==> src/rtl/comm_pkg.sv <==
// Shared definitions for the UART link: TX state encoding, default line settings and baud divisor helper.
// Pure definitions; no timing or flow-control behaviour of its own.
package comm_pkg;

  typedef enum logic [2:0] {IDLE, START, DATA, PARITY, STOP} uart_tx_state_t;

  localparam int DEFAULT_CLK_FREQ = 100_000_000;
  localparam int DEFAULT_BAUD     = 115_200;

  function automatic int clks_per_bit(input int freq, input int baud);
    return freq / baud;
  endfunction

endpackage

==> src/rtl/baud_tick_gen.sv <==
// Free-running bit-period counter: one-cycle tick on the last cycle of each CLKS_PER_BIT period.
// Tick appears CLKS_PER_BIT-1 cycles after clear drops; clear holds it at zero, no backpressure.
module baud_tick_gen #(
  parameter int CLKS_PER_BIT = 868
) (
  input  logic clk,
  input  logic reset,
  input  logic clear,
  output logic tick
);

  localparam int CNT_W = $clog2(CLKS_PER_BIT);
  localparam logic [CNT_W-1:0] LAST = CNT_W'(CLKS_PER_BIT - 1);

  logic [CNT_W-1:0] count;

  assign tick = (count == LAST);

  always_ff @(posedge clk) begin
    if (!reset) begin
      count <= '0;
    end else if (clear || tick) begin
      count <= '0;
    end else begin
      count <= count + 1'b1;
    end
  end

endmodule

==> src/rtl/uart_byte_tx.sv <==
// UART byte transmitter (start, LSB-first data, even parity under UART_TX_PARITY_EN, stop); line starts one cycle after handshake.
// tx_ready is low for the whole frame; requests during a frame are dropped, not queued.
module uart_byte_tx
  import comm_pkg::*;
#(
  parameter int CLK_FREQ  = DEFAULT_CLK_FREQ,
  parameter int BAUD      = DEFAULT_BAUD,
  parameter int DATA_BITS = 8,
  parameter int STOP_BITS = 1
) (
  input  logic                 clk,
  input  logic                 reset,
  input  logic                 tx_valid,
  input  logic [DATA_BITS-1:0] tx_data,
  output logic                 tx_ready,
  output logic                 tx_serial,
  output logic                 busy
);

  localparam int CLKS_PER_BIT = clks_per_bit(CLK_FREQ, BAUD);
  localparam int IDX_W = $clog2(DATA_BITS);
  localparam logic [IDX_W-1:0] LAST_DATA = IDX_W'(DATA_BITS - 1);
  // Stop bits reuse the data bit index as their counter.
  localparam logic [IDX_W-1:0] LAST_STOP = IDX_W'(STOP_BITS - 1);

  uart_tx_state_t       state_q, state_d;
  logic [DATA_BITS-1:0] shift_q, shift_d;
  logic [IDX_W-1:0]     idx_q, idx_d;
  logic                 serial_q, serial_d;
  logic                 ready_q, ready_d;
  logic                 tick;
  logic                 handshake;
`ifdef UART_TX_PARITY_EN
  logic                 parity_q, parity_d;
`endif

  assign handshake = tx_valid && ready_q;
  assign tx_ready  = ready_q;
  assign tx_serial = serial_q;
  assign busy      = (state_q != IDLE);

  baud_tick_gen #(.CLKS_PER_BIT(CLKS_PER_BIT)) u_baud (
    .clk   (clk),
    .reset (reset),
    .clear (state_q == IDLE),
    .tick  (tick)
  );

  always_ff @(posedge clk) begin
    if (!reset) begin
      state_q  <= IDLE;
      shift_q  <= '0;
      idx_q    <= '0;
      serial_q <= 1'b1;
      ready_q  <= 1'b1;
`ifdef UART_TX_PARITY_EN
      parity_q <= 1'b0;
`endif
    end else begin
      state_q  <= state_d;
      shift_q  <= shift_d;
      idx_q    <= idx_d;
      serial_q <= serial_d;
      ready_q  <= ready_d;
`ifdef UART_TX_PARITY_EN
      parity_q <= parity_d;
`endif
    end
  end

  always_comb begin
    state_d = state_q;
    shift_d = shift_q;
    idx_d   = idx_q;
`ifdef UART_TX_PARITY_EN
    parity_d = parity_q;
`endif
    case (state_q)
      IDLE: begin
        if (handshake) begin
          shift_d = tx_data;
          idx_d   = '0;
          state_d = START;
`ifdef UART_TX_PARITY_EN
          parity_d = ^tx_data;
`endif
        end
      end
      START: begin
        if (tick) begin
          state_d = DATA;
          idx_d   = '0;
        end
      end
      DATA: begin
        if (tick) begin
          shift_d = shift_q >> 1;
          if (idx_q == LAST_DATA) begin
            idx_d = '0;
`ifdef UART_TX_PARITY_EN
            state_d = PARITY;
`else
            state_d = STOP;
`endif
          end else begin
            idx_d = idx_q + 1'b1;
          end
        end
      end
`ifdef UART_TX_PARITY_EN
      PARITY: begin
        if (tick) begin
          state_d = STOP;
          idx_d   = '0;
        end
      end
`endif
      STOP: begin
        if (tick) begin
          if (idx_q == LAST_STOP) begin
            state_d = IDLE;
            idx_d   = '0;
          end else begin
            idx_d = idx_q + 1'b1;
          end
        end
      end
      default: state_d = IDLE;
    endcase

    // Line and ready are registered from the next state so they switch on the same edge as the FSM.
    serial_d = 1'b1;
    case (state_d)
      START:   serial_d = 1'b0;
      DATA:    serial_d = shift_d[0];
`ifdef UART_TX_PARITY_EN
      PARITY:  serial_d = parity_d;
`endif
      default: serial_d = 1'b1;
    endcase
    ready_d = (state_d == IDLE);
  end

endmodule

==> config.mk <==
export PLATFORM = ihp-sg13g2
export DESIGN_NAME = uart_byte_tx
export DESIGN_NICKNAME = d
export VERILOG_FILES = /design/src/rtl/comm_pkg.sv /design/src/rtl/baud_tick_gen.sv /design/src/rtl/uart_byte_tx.sv
export SDC_FILE = /design/constraint.sdc
export NUM_CORES = 1
export LEC_CHECK = 0
export ABC_AREA = 1
export BUFFER_PORTS_ARGS = -buffer_cell sg13g2_buf_4
export CAP_MARGIN = 20
export CORE_UTILIZATION = 52
export DETAILED_ROUTE_END_ITERATION = 7
export PLACE_DENSITY = 0.76
export SLEW_MARGIN = 10
export SYNTH_ARGS = -nofsm -noshare
export SYNTH_HDL_FRONTEND = slang
export SYNTH_SLANG_ARGS = --single-unit
==> constraint.sdc <==
create_clock -name clk -period 0.9 [get_ports clk]
set_input_delay 0.045 -clock clk [delete_from_list [all_inputs] [get_ports clk]]
set_output_delay 0.045 -clock clk [all_outputs]
set_load 0.01 [all_outputs]
# After elaboration in Yosys (flattened, before gate mapping)
# Cells that the tools add are included.
word_totals:
  output_inout_bits: 3
  register_bits: 26
  wordCells: 50
  input_bits: 11
op_classes:
  eq_ne: 11
  addsub: 2
  n_mux: 18
  n_reduce_logical: 11
  bitwise: 1
op_table:
  columns: ["op", "count"]
  rows:
  - ["3-bit 2-to-1 mux", 12]
  - ["3-bit case mux with 4 select lines", 2]
  - ["8-bit 2-to-1 mux", 2]
  - ["8-bit case mux with 2 select lines", 1]
  - ["10-bit by 1-bit adder with 10-bit output (second input constant)", 1]
  - ["10-bit == test (second input constant)", 1]
  - ["3-bit logical NOT", 3]
  - ["3-bit by 1-bit == test with 1-bit output (second input constant)", 2]
  - ["3-bit by 2-bit == test with 1-bit output (second input constant)", 2]
  - ["3-bit == test (second input constant)", 2]
  - ["2-bit by 1-bit != test with 1-bit output (second input constant)", 3]
  - ["5-bit AND reduction", 1]
  - ["4-bit nonzero test", 1]
  - ["3-bit by 1-bit adder with 3-bit output (second input constant)", 1]
  - ["3-bit AND reduction", 1]
  - ["3-bit nonzero test", 1]
  - ["2-bit != test (second input constant)", 1]
  - ["1-bit case mux with 2 select lines", 1]
  - ["2-bit nonzero test", 1]
  - ["2-bit OR reduction", 1]
  - ["1-bit logical AND", 1]
  - ["1-bit logical OR", 1]
  - ["1-bit NOT", 1]

# Logic depth before layout (Yosys ltp)
# Gate-level depths: netlist (run 1).
logic_depth:
  word_depth: 6
  mapped_depth: 10
  mapped_depth_nobuf: 10

# Hierarchy
# A second synthesis (run 1) with hierarchy kept.
hier_totals:
  hier_cells: 162
  area_unflattened_um2: 2396.5
by_module_without_submodules:
  columns: ["module", "area_each_um2", "instances", "cells_per_inst"]
  rows:
  - ["uart_byte_tx", 1534.7, 1, 108]
  - ["baud_tick_gen", 861.8, 1, 54]

# Worst setup path after synthesis (run 1)
# OpenSTA, ideal clock, no wires.
synth_timing:
  path_kind: "reg2reg"
  start: "register u_baud.count[0]"
  end: "register serial_q (netlist: tx_serial)"
  period_less_slack_ps: 945
  path_slack_ps: -45
  stages_incl_launch_ff: 11
  t_arrival_ps: 827
  cell_sequence: "dfrbpq_1 nand2_2 nor2b_1 nand2_1 nor2_2 nand2_2 nor2b_1 nor2b_1 nand2_1 nand2_1 nand2_1"
synth_via:
  elab_chain_cells: 5
  word_cells_on_any_way: 10
  classes_between: "eq/ne (3); mux (7)"
synth_rtl:
  columns: ["item", "line", "text"]
  rows:
  - ["from (decl)", "baud_tick_gen.sv:15", "logic [CNT_W-1:0] count;"]
  - ["from (signal assigned)", "baud_tick_gen.sv:25", "count <= count + 1'b1;"]
  - ["10-bit == test (*)", "baud_tick_gen.sv:17", "assign tick = (count == LAST);"]
  - ["3-bit 2-to-1 mux (on tied branches)", "uart_byte_tx.sv:119, uart_byte_tx.sv:90, uart_byte_tx.sv:96", null]
  - ["3-bit case mux with 4 select lines", "uart_byte_tx.sv:78", "case (state_q)"]
  - ["3-bit by 2-bit == test with 1-bit output or 3-bit by 1-bit == test with 1-bit output (tied branches)", "uart_byte_tx.sv:133", "case (state_d)"]
  - ["1-bit case mux with 2 select lines (*)", "uart_byte_tx.sv:133", null]
  - ["to (signal assigned)", "uart_byte_tx.sv:63", "serial_q <= serial_d;"]
  - ["to (decl)", "uart_byte_tx.sv:29", "logic serial_q, serial_d;"]
# Mark *: on every way between the ends. The rest lies on a longest branch, timed or not. The select of a mux whose other input is x is not followed.
# A chain may end at the register's enable or synchronous reset.

# Final worst setup path (run 1)
layout_timing:
  start: "register u_baud.count[0]"
  end: "register u_baud.count[9]"
layout_via:
  elab_chain_cells: 3
  word_cells_on_any_way: 4
  classes_between: "add/sub (1); eq/ne (1); reduce/logical (2)"
layout_rtl:
  columns: ["item"]
  rows:
  - ["parallel branches: the longest is 3 deep, another holds 10-bit by 1-bit adder with 10-bit output"]
# Parallel ways; which one is timed is not known.

==> impl_metrics.csv, run 1 <==
group,metric,value,unit
route,drcViolationCount,0,
route,drt_iter0_drc,69,
logic_synthesis,ys_seq_area_share,50.58,%
clocking,cts_buffers,5,
logic_synthesis,synth_area_per_cell,14.07,um^2
floorplan,coreArea,4703,um^2
sta,drv_slew,0,
worst_setup_path,crit_slowest_cell,"dfrbpq_2",
clocking,clkTransAtPathRegs,0.08,ns
sta,skew,0.01110,ns
worst_setup_path,worst_setup_path_end_kind,"register",
logic_synthesis,ys_types,20,
global_routing,grt_usage,6.362,%
sta,fin_tns_setup,-2.506,ns
global_routing,overflow,0,
route,postRouteAntennaNets,0,
placement,numPortBuffers,13,
clocking,insertion_delay,0.21,ns
global_routing,grt_pass1_wl,7660,um
logic_synthesis,yosys_register_bits,26,
sta,fin_crit_sh,119.5,%
logic_synthesis,synthSimpleGateAreaFrac,33.21,%
route,drtPass1Iterations,4,
sta,rsz0062_at_grt,"true",
route,viasPerCell,4.989,
worst_setup_path,worstPathRequired,1.00,ns
route,vias,1362,
clocking,htree_num_levels,2,
sta,final_hold_viol_count,0,
floorplan,initial_core_util,53.55,%
clocking,cts.sinks,26,
worst_setup_path,crit_family,"simple AND/OR/NAND/NOR gates",
worst_setup_path,worst-setup-path-type,"register to register",
clocking,cts_tree,"done",
power_and_ir_drop,p_int,1.831,mW
logic_synthesis,synth_comb_area_leader,"simple AND/OR/NAND/NOR gates",
worst_setup_path,startpoint,"u_baud.count[0]$_SDFF_PP0_",
worst_setup_path,r2r-start,"u_baud.count[0]$_SDFF_PP0_",
sta,worst_pin_slew,0.1754,ns
worst_setup_path,path_buf_inv,2,
hold_path,min_path_type,"input pin to register",
worst_setup_path,arrival,1.18,ns
logic_synthesis,synth_xor_area_share,0.5764,%
sta,setup_viol,21,
cells_and_area,antenna_cells,0,
logic_synthesis,synth_compound_gate_area_share,8.788,%
cells_and_area,final_nets,283,
power_and_ir_drop,comb_power_share,9.9,%
placement,gp_congestion,0.4893,
clocking,cts_buffer_depth,2,
floorplan,die_w,104.6,um
logic_synthesis,synthCells,179,
floorplan,nWellTaps,0,
power_and_ir_drop,ir_drop,0.008150,V
global_routing,grt_max_degree,9,
sta,fmax,930.1,MHz
worst_setup_path,cpPeakStageDelay,0.22,ns
cells_and_area,final_area,3462,um^2
power_and_ir_drop,seqPwrFrac,73.3,%
floorplan,rows,18,
logic_synthesis,synthMuxAreaShare,0,%
cells_and_area,drive_above_1_share,25.64,%
cells_and_area,final_common_cell,"buf_1",
placement,dp_hpwl,3409,um
power_and_ir_drop,power_leakage,97.38,nW
cells_and_area,area_growth,37.46,%
sta,drv_fanout,0,
run_status,violations,"setup timing",
placement,placed_cell_area,3179,um^2
power_and_ir_drop,p_switching,0.3783,mW
run_status,outcome,"finished with violations",
route,detail_route.wl_per_cell,17.01,um
run,cap_violations,0,
logic_synthesis,ys_warn_count,1,
global_routing,antenna_found_initial,0,
floorplan,die-area,10940,um^2
power_and_ir_drop,switching_share,17.12,%
global_routing,grt_pass1_vias,1333,
worst_setup_path,cp_max_fo,4,
sta,period_needed,1.075,ns
floorplan,io_pins,14,
worst_setup_path,crit_chain,"nand2_2, buf_1, nor3_2, nand3_1, buf_4, nor3_2, nand3_1, nand2_1, nor2_1",
logic_synthesis,syn_area,2518,um^2
power_and_ir_drop,power.density,638.2,nW/um^2
clocking,cts_root_buffer,"buf_2",
hold_path,min_from,"tx_data[7]",
power_and_ir_drop,clock_power_share,16.8,%
floorplan,die_h,104.6,um
route,drt_wl_total,4645,um
sta,setup_slack,-0.1751,ns
sta,slew_headroom,93.00,%
worst_setup_path,critPathLaunchType,"register",
cells_and_area,mostFrequentLayoutCells,"buf_1 (42), tiehi (26), inv_1 (25), nand2_1 (25), nor2_1 (24)",
==> stage by stage <==
step,setup WS (ns),power (mW),utilization (%),cells,hold WS (ns)
after global routing,-0.2716,2.292,73.61,273,0.01513
after detailed placement,-0.1724,1.850,67.59,253,0.2232
after floorplan,-0.02373,1.760,-,204,0.1309
final,-0.1751,2.209,73.61,273,0.03926
after CTS,-0.1543,2.205,72.18,271,0.0006276
after global placement,-0.1060,1.842,67.59,253,0.2213
==> synthesized netlist by cell type, drive strengths merged <==
master,number,area (um^2)
nand2b,2,18.14
nor3,11,121.6
dfrbpq,26,1274
nand3,13,117.9
inv,28,157.9
nor4,1,21.77
buf,1,7.258
nor2b,5,45.36
a22oi,1,10.85
nand2,36,275.8
o21ai,7,63.50
tiehi,1,7.258
a21oi,15,147.0
nor2,31,235.9
xnor2,1,14.52
==> what timing repair did <==
item                                   CTS  global route
setup endpoints to repair               26            26
resized for setup                       17            11
pin swaps                                6             8
hold buffers                             0             1
setup buffers                           11             4
endpoints found under the hold margin    0             1
gates cloned                             0             0
==> power groups by stage <==
stage	Clock, mW	Combinational (mW)	Sequential [mW]
2_1_floorplan	0	0.111	1.65
3_3_place_gp	0	0.192	1.65
3_5_place_dp	0	0.198	1.65
4_1_cts	0.384	0.204	1.62
5_1_grt	0.432	0.243	1.62
6_report	0.372	0.218	1.62
==> logic make-up (layout without fill, tap and decap cells) <==
kind of cell,after synthesis,count (layout)
buf+inv,29,98
simple gates,99,99
compound gates,23,23
xor+xnor,1,1
flops,26,26
other cells,1,26
==> worst paths after layout <==
kind | end | slack (ns) | depth (start not counted)
setup / recovery | u_baud.count[9]$_SDFF_PP0_ | -0.18 | 9
hold / removal | shift_q[7]$_SDFFE_PN0P_ | 0.04 | 3
setup reg to reg | u_baud.count[9]$_SDFF_PP0_ | -0.18 | 9
hold reg to reg | shift_q[0]$_SDFF_PN0_ | 0.32 | 2
==> sequential cells by signal (all words and copies together) (netlist names) <==
signal / flops
tx_serial: 1
state_q: 3
u_baud.count: 10
shift_q: 8
tx_ready: 1
idx_q: 3
==> worst min-delay path, cell delays in order <==
cell and delay [ns]:
buf_4 0.06, a22oi_1 0.08, nor2_1 0.04
==> metal layers <==
metal   up-vias  wire [um]  global-route usage (%)
Metal4        0        181                  0.2256
Metal1      745          -                       -
Metal3       39       1681                   8.185
Metal2      578       2781                   18.46
Metal5        -          0                       0
==> cell type report <==
cell class	count	area, um^2
Clock buffer	6	52.62
Inverter	28	161.5
Tie cell	26	188.7
Sequential cell	26	1285
Clock inverter	2	10.89
Fill cell	220	1241
Timing Repair Buffer	62	586.1
Multi-Input combinational cell	123	1178
Note: power is estimated with default switching activity, not from simulation.
==> inputs of run 2 (changes only) <==
--- a/config.mk
+++ b/config.mk
@@ -8,9 +8,9 @@
 export ABC_AREA = 1
 export BUFFER_PORTS_ARGS = -buffer_cell sg13g2_buf_4
 export CAP_MARGIN = 20
-export CORE_UTILIZATION = 52
+export CORE_UTILIZATION = 62
 export DETAILED_ROUTE_END_ITERATION = 7
-export PLACE_DENSITY = 0.76
+export PLACE_DENSITY = 0.85
 export SLEW_MARGIN = 10
 export SYNTH_ARGS = -nofsm -noshare
 export SYNTH_HDL_FRONTEND = slang
==> constraint.sdc (replaced) <==
create_clock -name clk -period 1.3 [get_ports clk]
set_input_delay 0.065 -clock clk [delete_from_list [all_inputs] [get_ports clk]]
set_output_delay 0.065 -clock clk [all_outputs]
set_load 0.01 [all_outputs]
==> run 2 against run 1 <==
  * The flow now finishes without violations
  * Fmax is 4.8% lower
  * Cell area decreased by 15%
  * Global-route usage decreased by 0.30 points
  * Critical path type unchanged
  * Register-to-register slack better by 0.35 ns
  * Core utilization up 3.6 points
  * Flip-flop and latch count is the same
==> impl_metrics.csv, run 2 (synthesis results as in run 1) <==
group,metric,value,unit
cells_and_area,utilization,77.23,%
sta,slew_headroom,91.10,%
sta,skew,0.007625,ns
route,drtPass1Iterations,4,
clocking,cts.sinks,26,
route,detail_route.wl_per_cell,16.59,um
worst_setup_path,r2r-end,"shift_q[2]$_SDFFE_PN0P_",
worst_setup_path,cp_max_fo,8,
route,drcViolationCount,0,
global_routing,grt_pass1_vias,1184,
cells_and_area,area_growth,17.51,%
sta,setup_viol,0,
sta,final_hold_viol_count,0,
cells_and_area,antenna_cells,0,
worst_setup_path,critPathLaunchType,"register",
route,drt_wl_total,3750,um
worst_setup_path,worstRegToRegCells,8,
route,drt_iter0_drc,58,
power_and_ir_drop,power.density,501.4,nW/um^2
cells_and_area,regMostFlops,"u_baud.count",
sta,fmax,885.6,MHz
power_and_ir_drop,p_int,1.244,mW
worst_setup_path,r2r_setup_slack,0.17,ns
clocking,htree_num_levels,2,
hold_path,min_to,"idx_q[0]$_SDFFE_PN0P_",
cells_and_area,final_nets,237,
cells_and_area,drive_above_1_share,15.04,%
worst_setup_path,r2r-start,"u_baud.count[0]$_SDFF_PP0_",
clocking,holdBufCountCts,0,
floorplan,io_pins,14,
power_and_ir_drop,clock_power_share,15.9,%
sta,setup_slack,0.1709,ns
global_routing,grt_usage,6.059,%
floorplan,nWellTaps,0,
route,postRouteAntennaNets,0,
floorplan,die_h,98.74,um
power_and_ir_drop,seqPwrFrac,75.5,%
run,cap_violations,0,
global_routing,antenna_found_initial,0,
clocking,clkTransAtPathRegs,0.08,ns
floorplan,initial_core_util,65.72,%
sta,drv_slew,0,
clocking,cts_resized,0,
global_routing,grt_pass1_wl,6494,um
clocking,cts_tree,"done",
floorplan,rows,16,
sta,fin_hold_ws,0.03662,ns
floorplan,die_w,98.74,um
worst_setup_path,worst-setup-path-type,"register to register",
power_and_ir_drop,comb_power_share,8.6,%
placement,dp_slack,0.2027,ns
sta,rsz0062_at_grt,"false",
cells_and_area,reg_top3,"u_baud.count x10, shift_q x8",
clocking,cts_setup_buffers,0,
cells_and_area,mostFrequentLayoutCells,"nand2_1 (32), nor2_1 (28), inv_1 (27)",
hold_path,min_path_type,"input pin to register",
sta,fin_crit_sh,86.86,%
placement,gp_congestion,0.4666,
cells_and_area,final_area,2959,um^2
clocking,cts_buffer_depth,2,
worst_setup_path,worstPathRequired,1.38,ns
cells_and_area,final_common_cell,"nand2_1",
clocking,cts_root_buffer,"buf_2",
cells_and_area,largest_reg_flops,10,
route,vias,1183,
route,viasPerCell,5.235,
power_and_ir_drop,switching_share,16.17,%
sta,fin_tns_setup,0,ns
hold_path,min_from,"reset",
sta,period_needed,1.129,ns
sta,worst_pin_slew,0.2233,ns
global_routing,grt_max_degree,9,
placement,placed_cell_area,2903,um^2
floorplan,coreArea,3832,um^2
hold_path,hold_path_depth,3,
clocking,cts_buffers,5,
run_status,outcome,"finished, final reports clean",
worst_setup_path,worst_setup_path_end_kind,"register",
floorplan,die-area,9749,um^2
clocking,insertion_delay,0.20,ns
sta,drv_fanout,0,
global_routing,overflow,0,
power_and_ir_drop,ir_drop,0.005353,V
placement,dp_hpwl,3054,um
worst_setup_path,arrival,1.21,ns
power_and_ir_drop,p_switching,0.2399,mW
power_and_ir_drop,power_leakage,65.43,nW
placement,numPortBuffers,13,
## run 2: layer usage
| layer | global-route usage (%) | up-vias | wire length [um] |
|---|---|---|---|
| Metal1 | - | 653 | - |
| Metal2 | 16.38 | 485 | 2026 |
| Metal3 | 8.818 | 45 | 1533 |
| Metal4 | 0 | 0 | 190 |
| Metal5 | 0 | - | 0 |
## run 2: critical path, cell delays in order (launching register included)
cell and delay [ns]:
dfrbpq_1 0.23, nand2_2 0.08, nor2b_1 0.07, nand2_1 0.07, nor2_2 0.13, nand2_2 0.16, o21ai_1 0.12, a21oi_1 0.05
nor2_1 0.08
## run 2: layout make-up
cell class,count,area (um^2)
Sequential cell,26,1274
Tie cell,26,188.7
Fill cell,178,872.7
Multi-Input combinational cell,123,1072
Inverter,28,157.9
Timing Repair Buffer,16,210.5
Clock buffer,5,45.36
Clock inverter,2,10.89
## run 2: power by group through the flow
stage / Combinational, mW / Sequential [mW] / Clock (mW)
after floorplan: 0.0768 / 1.14 / 0
after global placement: 0.121 / 1.14 / 0
after detailed placement: 0.125 / 1.14 / 0
after CTS: 0.126 / 1.12 / 0.247
after global routing: 0.143 / 1.12 / 0.276
final: 0.127 / 1.12 / 0.237
## run 2: how the worst max path moves through the flow
stage	start	end	slack, ns
6_report	u_baud.count[0]$_SDFF_PP0_	shift_q[2]$_SDFFE_PN0P_	0.17
5_1_grt	u_baud.count[0]$_SDFF_PP0_	shift_q[2]$_SDFFE_PN0P_	0.02
4_1_cts	u_baud.count[0]$_SDFF_PP0_	shift_q[2]$_SDFFE_PN0P_	0.18
3_5_place_dp	u_baud.count[0]$_SDFF_PP0_	u_baud.count[8]$_SDFF_PP0_	0.20
3_3_place_gp	u_baud.count[0]$_SDFF_PP0_	shift_q[4]$_SDFFE_PN0P_	0.27
2_1_floorplan	u_baud.count[0]$_SDFF_PP0_	tx_serial$_SDFF_PN1_	0.36
## run 2: through the flow
stage          cells  power (mW)
4_1_cts          226       1.492
3_3_place_gp     219       1.262
3_5_place_dp     219       1.267
2_1_floorplan    204       1.217
5_1_grt          226       1.538
6_report         226       1.484
==> inputs of run 3 (changes only) <==
--- a/config.mk
+++ b/config.mk
@@ -11,6 +11,7 @@
 export CORE_UTILIZATION = 62
 export DETAILED_ROUTE_END_ITERATION = 7
 export PLACE_DENSITY = 0.85
+export RECOVER_POWER = 50
 export SLEW_MARGIN = 10
 export SYNTH_ARGS = -nofsm -noshare
 export SYNTH_HDL_FRONTEND = slang
==> run 3 against run 2 <==
  * Clock skew about the same
  * First-iteration DRC count is 8.6% lower
  * Register-to-register slack about the same
  * Sequential share of layout area rose by 0.16 points
  * Clock power is essentially flat
  * Wire length increased by 0.11%
  * Largest cell class unchanged
  * Largest power group unchanged
  * Global-route usage unchanged
==> impl_metrics.csv, run 3 (synthesis results as in run 1) <==
group,metric,value,unit
floorplan,die_w,98.74,um
sta,rsz0062_at_grt,"false",
worst_setup_path,crit_path_frequent_cell,"nand2_2",
cells_and_area,multi_input_area,1069,um^2
route,detail_route.wl_per_cell,16.61,um
clocking,cts.sinks,26,
run,cap_violations,0,
power_and_ir_drop,seqPwrFrac,75.6,%
placement,numPortBuffers,13,
cells_and_area,final_nets,237,
worst_setup_path,r2r-start,"u_baud.count[0]$_SDFF_PP0_",
worst_setup_path,arrival,1.21,ns
worst_setup_path,r2r_setup_slack,0.17,ns
worst_setup_path,cp_max_fo,8,
clocking,holdBufCountCts,0,
route,wl_metal4,143,um
floorplan,nWellTaps,0,
global_routing,grt_pass1_vias,1184,
hold_path,min_path_type,"input pin to register",
sta,drv_slew,0,
floorplan,io_pins,14,
sta,fin_crit_sh,86.88,%
route,viasPerCell,5.226,
placement,placed_cell_area,2903,um^2
floorplan,rows,16,
placement,dp_slack,0.2027,ns
power_and_ir_drop,clock_power_share,16.0,%
placement,gp_congestion,0.4666,
clocking,clkTransAtPathRegs,0.08,ns
floorplan,coreArea,3832,um^2
worst_setup_path,worst_setup_path_end_kind,"register",
worst_setup_path,critPathLaunchType,"register",
clocking,cts_buffer_depth,2,
clocking,cts_root_buffer,"buf_2",
sta,fin_tns_setup,0,ns
clocking,cts_resized,0,
power_and_ir_drop,power_leakage,65.36,nW
global_routing,antenna_found_initial,0,
clocking,cts_tree,"done",
clocking,insertion_delay,0.20,ns
cells_and_area,utilization,76.94,%
cells_and_area,final_area,2948,um^2
run_status,outcome,"finished, final reports clean",
route,wl_metal2,2086,um
worst_setup_path,crit_slowest_cell,"dfrbpq_1",
hold_path,min_to,"idx_q[0]$_SDFFE_PN0P_",
global_routing,grt_usage,6.059,%
sta,setup_viol,0,
cells_and_area,fillers,180,
route,drt_wl_total,3754,um
placement,dp_hpwl,3054,um
floorplan,initial_core_util,65.72,%
worst_setup_path,worstPathRequired,1.38,ns
power_and_ir_drop,switching_share,16.18,%
route,drt_iter0_drc,53,
hold_path,min_from,"reset",
cells_and_area,final_common_cell,"nand2_1",
global_routing,overflow,0,
global_routing,grt_max_degree,9,
cells_and_area,area_growth,17.07,%
floorplan,die-area,9749,um^2
power_and_ir_drop,p_switching,0.2395,mW
route,drcViolationCount,0,
global_routing,grt_pass1_wl,6494,um
clocking,cts_buffers,5,
cells_and_area,seq_area,1274,um^2
clocking,htree_num_levels,2,
sta,fmax,885.4,MHz
cells_and_area,mostFrequentLayoutCells,"nand2_1 (33), nor2_1 (28), inv_1 (27)",
worst_setup_path,r2r-end,"shift_q[2]$_SDFFE_PN0P_",
sta,slew_headroom,91.02,%
power_and_ir_drop,p_int,1.241,mW
worst_setup_path,path_buf_inv,0,
sta,period_needed,1.129,ns
cells_and_area,drive_above_1_share,13.72,%
cells_and_area,largest_reg_flops,10,
route,drtPass1Iterations,4,
clocking,cts_setup_buffers,0,
sta,skew,0.007198,ns
sta,final_hold_viol_count,0,
worst_setup_path,cpPeakStageDelay,0.23,ns
sta,worst_pin_slew,0.2252,ns
route,vias,1181,
cells_and_area,regMostFlops,"u_baud.count",
floorplan,die_h,98.74,um
placement,dpl.cell_count,219,
power_and_ir_drop,power.density,502.2,nW/um^2
route,postRouteAntennaNets,0,
sta,setup_slack,0.1706,ns
cells_and_area,reg_top3,"u_baud.count x10, shift_q x8",
worst_setup_path,worst-setup-path-type,"register to register",
cells_and_area,antenna_cells,0,
worst_setup_path,worstRegToRegCells,8,
worst_setup_path,crit_chain,"nand2_2, nor2b_1, nand2_1, nor2_2, nand2_2, o21ai_1, a21oi_1, nor2_1",
route,highest_layer,"Metal4",
route,route.metal3.wl,1524,um
hold_path,hold_path_depth,3,
sta,drv_fanout,0,
worst_setup_path,crit_family,"simple AND/OR/NAND/NOR gates",
cells_and_area,fin_cells,226,
power_and_ir_drop,comb_power_share,8.4,%
power_and_ir_drop,ir_drop,0.005363,V
==> run 3: cell types whose count changed in the layout (fill, tap and decap cells not counted), sizes merged <==
cell and change:
buf -1, dlygate4sd2 +1
==> run 3: worst max-delay path by stage <==
stage	startpoint	endpoint	slack, ns	cells past startpoint
after floorplan	u_baud.count[0]$_SDFF_PP0_	tx_serial$_SDFF_PN1_	0.36	10
after global placement	u_baud.count[0]$_SDFF_PP0_	shift_q[4]$_SDFFE_PN0P_	0.27	8
after detailed placement	u_baud.count[0]$_SDFF_PP0_	u_baud.count[8]$_SDFF_PP0_	0.20	6
after CTS	u_baud.count[0]$_SDFF_PP0_	shift_q[2]$_SDFFE_PN0P_	0.18	8
after global routing	u_baud.count[0]$_SDFF_PP0_	shift_q[2]$_SDFFE_PN0P_	0.02	8
final	u_baud.count[0]$_SDFF_PP0_	shift_q[2]$_SDFFE_PN0P_	0.17	8
==> run 3: power groups by stage <==
stage / clock network (mW) / registers, mW / logic, mW
floorplan: 0 / 1.14 / 0.0768
CTS: 0.247 / 1.12 / 0.126
detailed placement: 0 / 1.14 / 0.125
global placement: 0 / 1.14 / 0.121
global route: 0.276 / 1.12 / 0.140
finish: 0.237 / 1.12 / 0.124
==> run 3: metrics by stage <==
stage	power [mW]	hold WS, ns
6_report	1.481	0.03677
4_1_cts	1.492	0.02185
2_1_floorplan	1.217	0.1509
5_1_grt	1.534	0.004589
3_5_place_dp	1.267	0.2460
3_3_place_gp	1.262	0.2413
==> run 3: worst reg2reg max path, stage by stage (launching register included) <==
cell      delay, ns
dfrbpq_1       0.23
nand2_2        0.08
nor2b_1        0.07
nand2_1        0.07
nor2_2         0.13
nand2_2        0.16
o21ai_1        0.12
a21oi_1        0.05
nor2_1         0.08
==> run 3: area by class of cell <==
cell class | instances | area share (%)
clock buffer | 5 | 1.538
clock inverter | 2 | 0.3692
inverter | 28 | 5.354
multi-input combinational | 123 | 36.25
sequential | 26 | 43.20
tie | 26 | 6.400
timing repair buffer | 16 | 6.892
==> run 3: layer usage <==
layer	up-vias	track usage [%]
Metal5	-	0
Metal4	0	0
Metal2	488	16.38
Metal1	653	-
Metal3	40	8.818
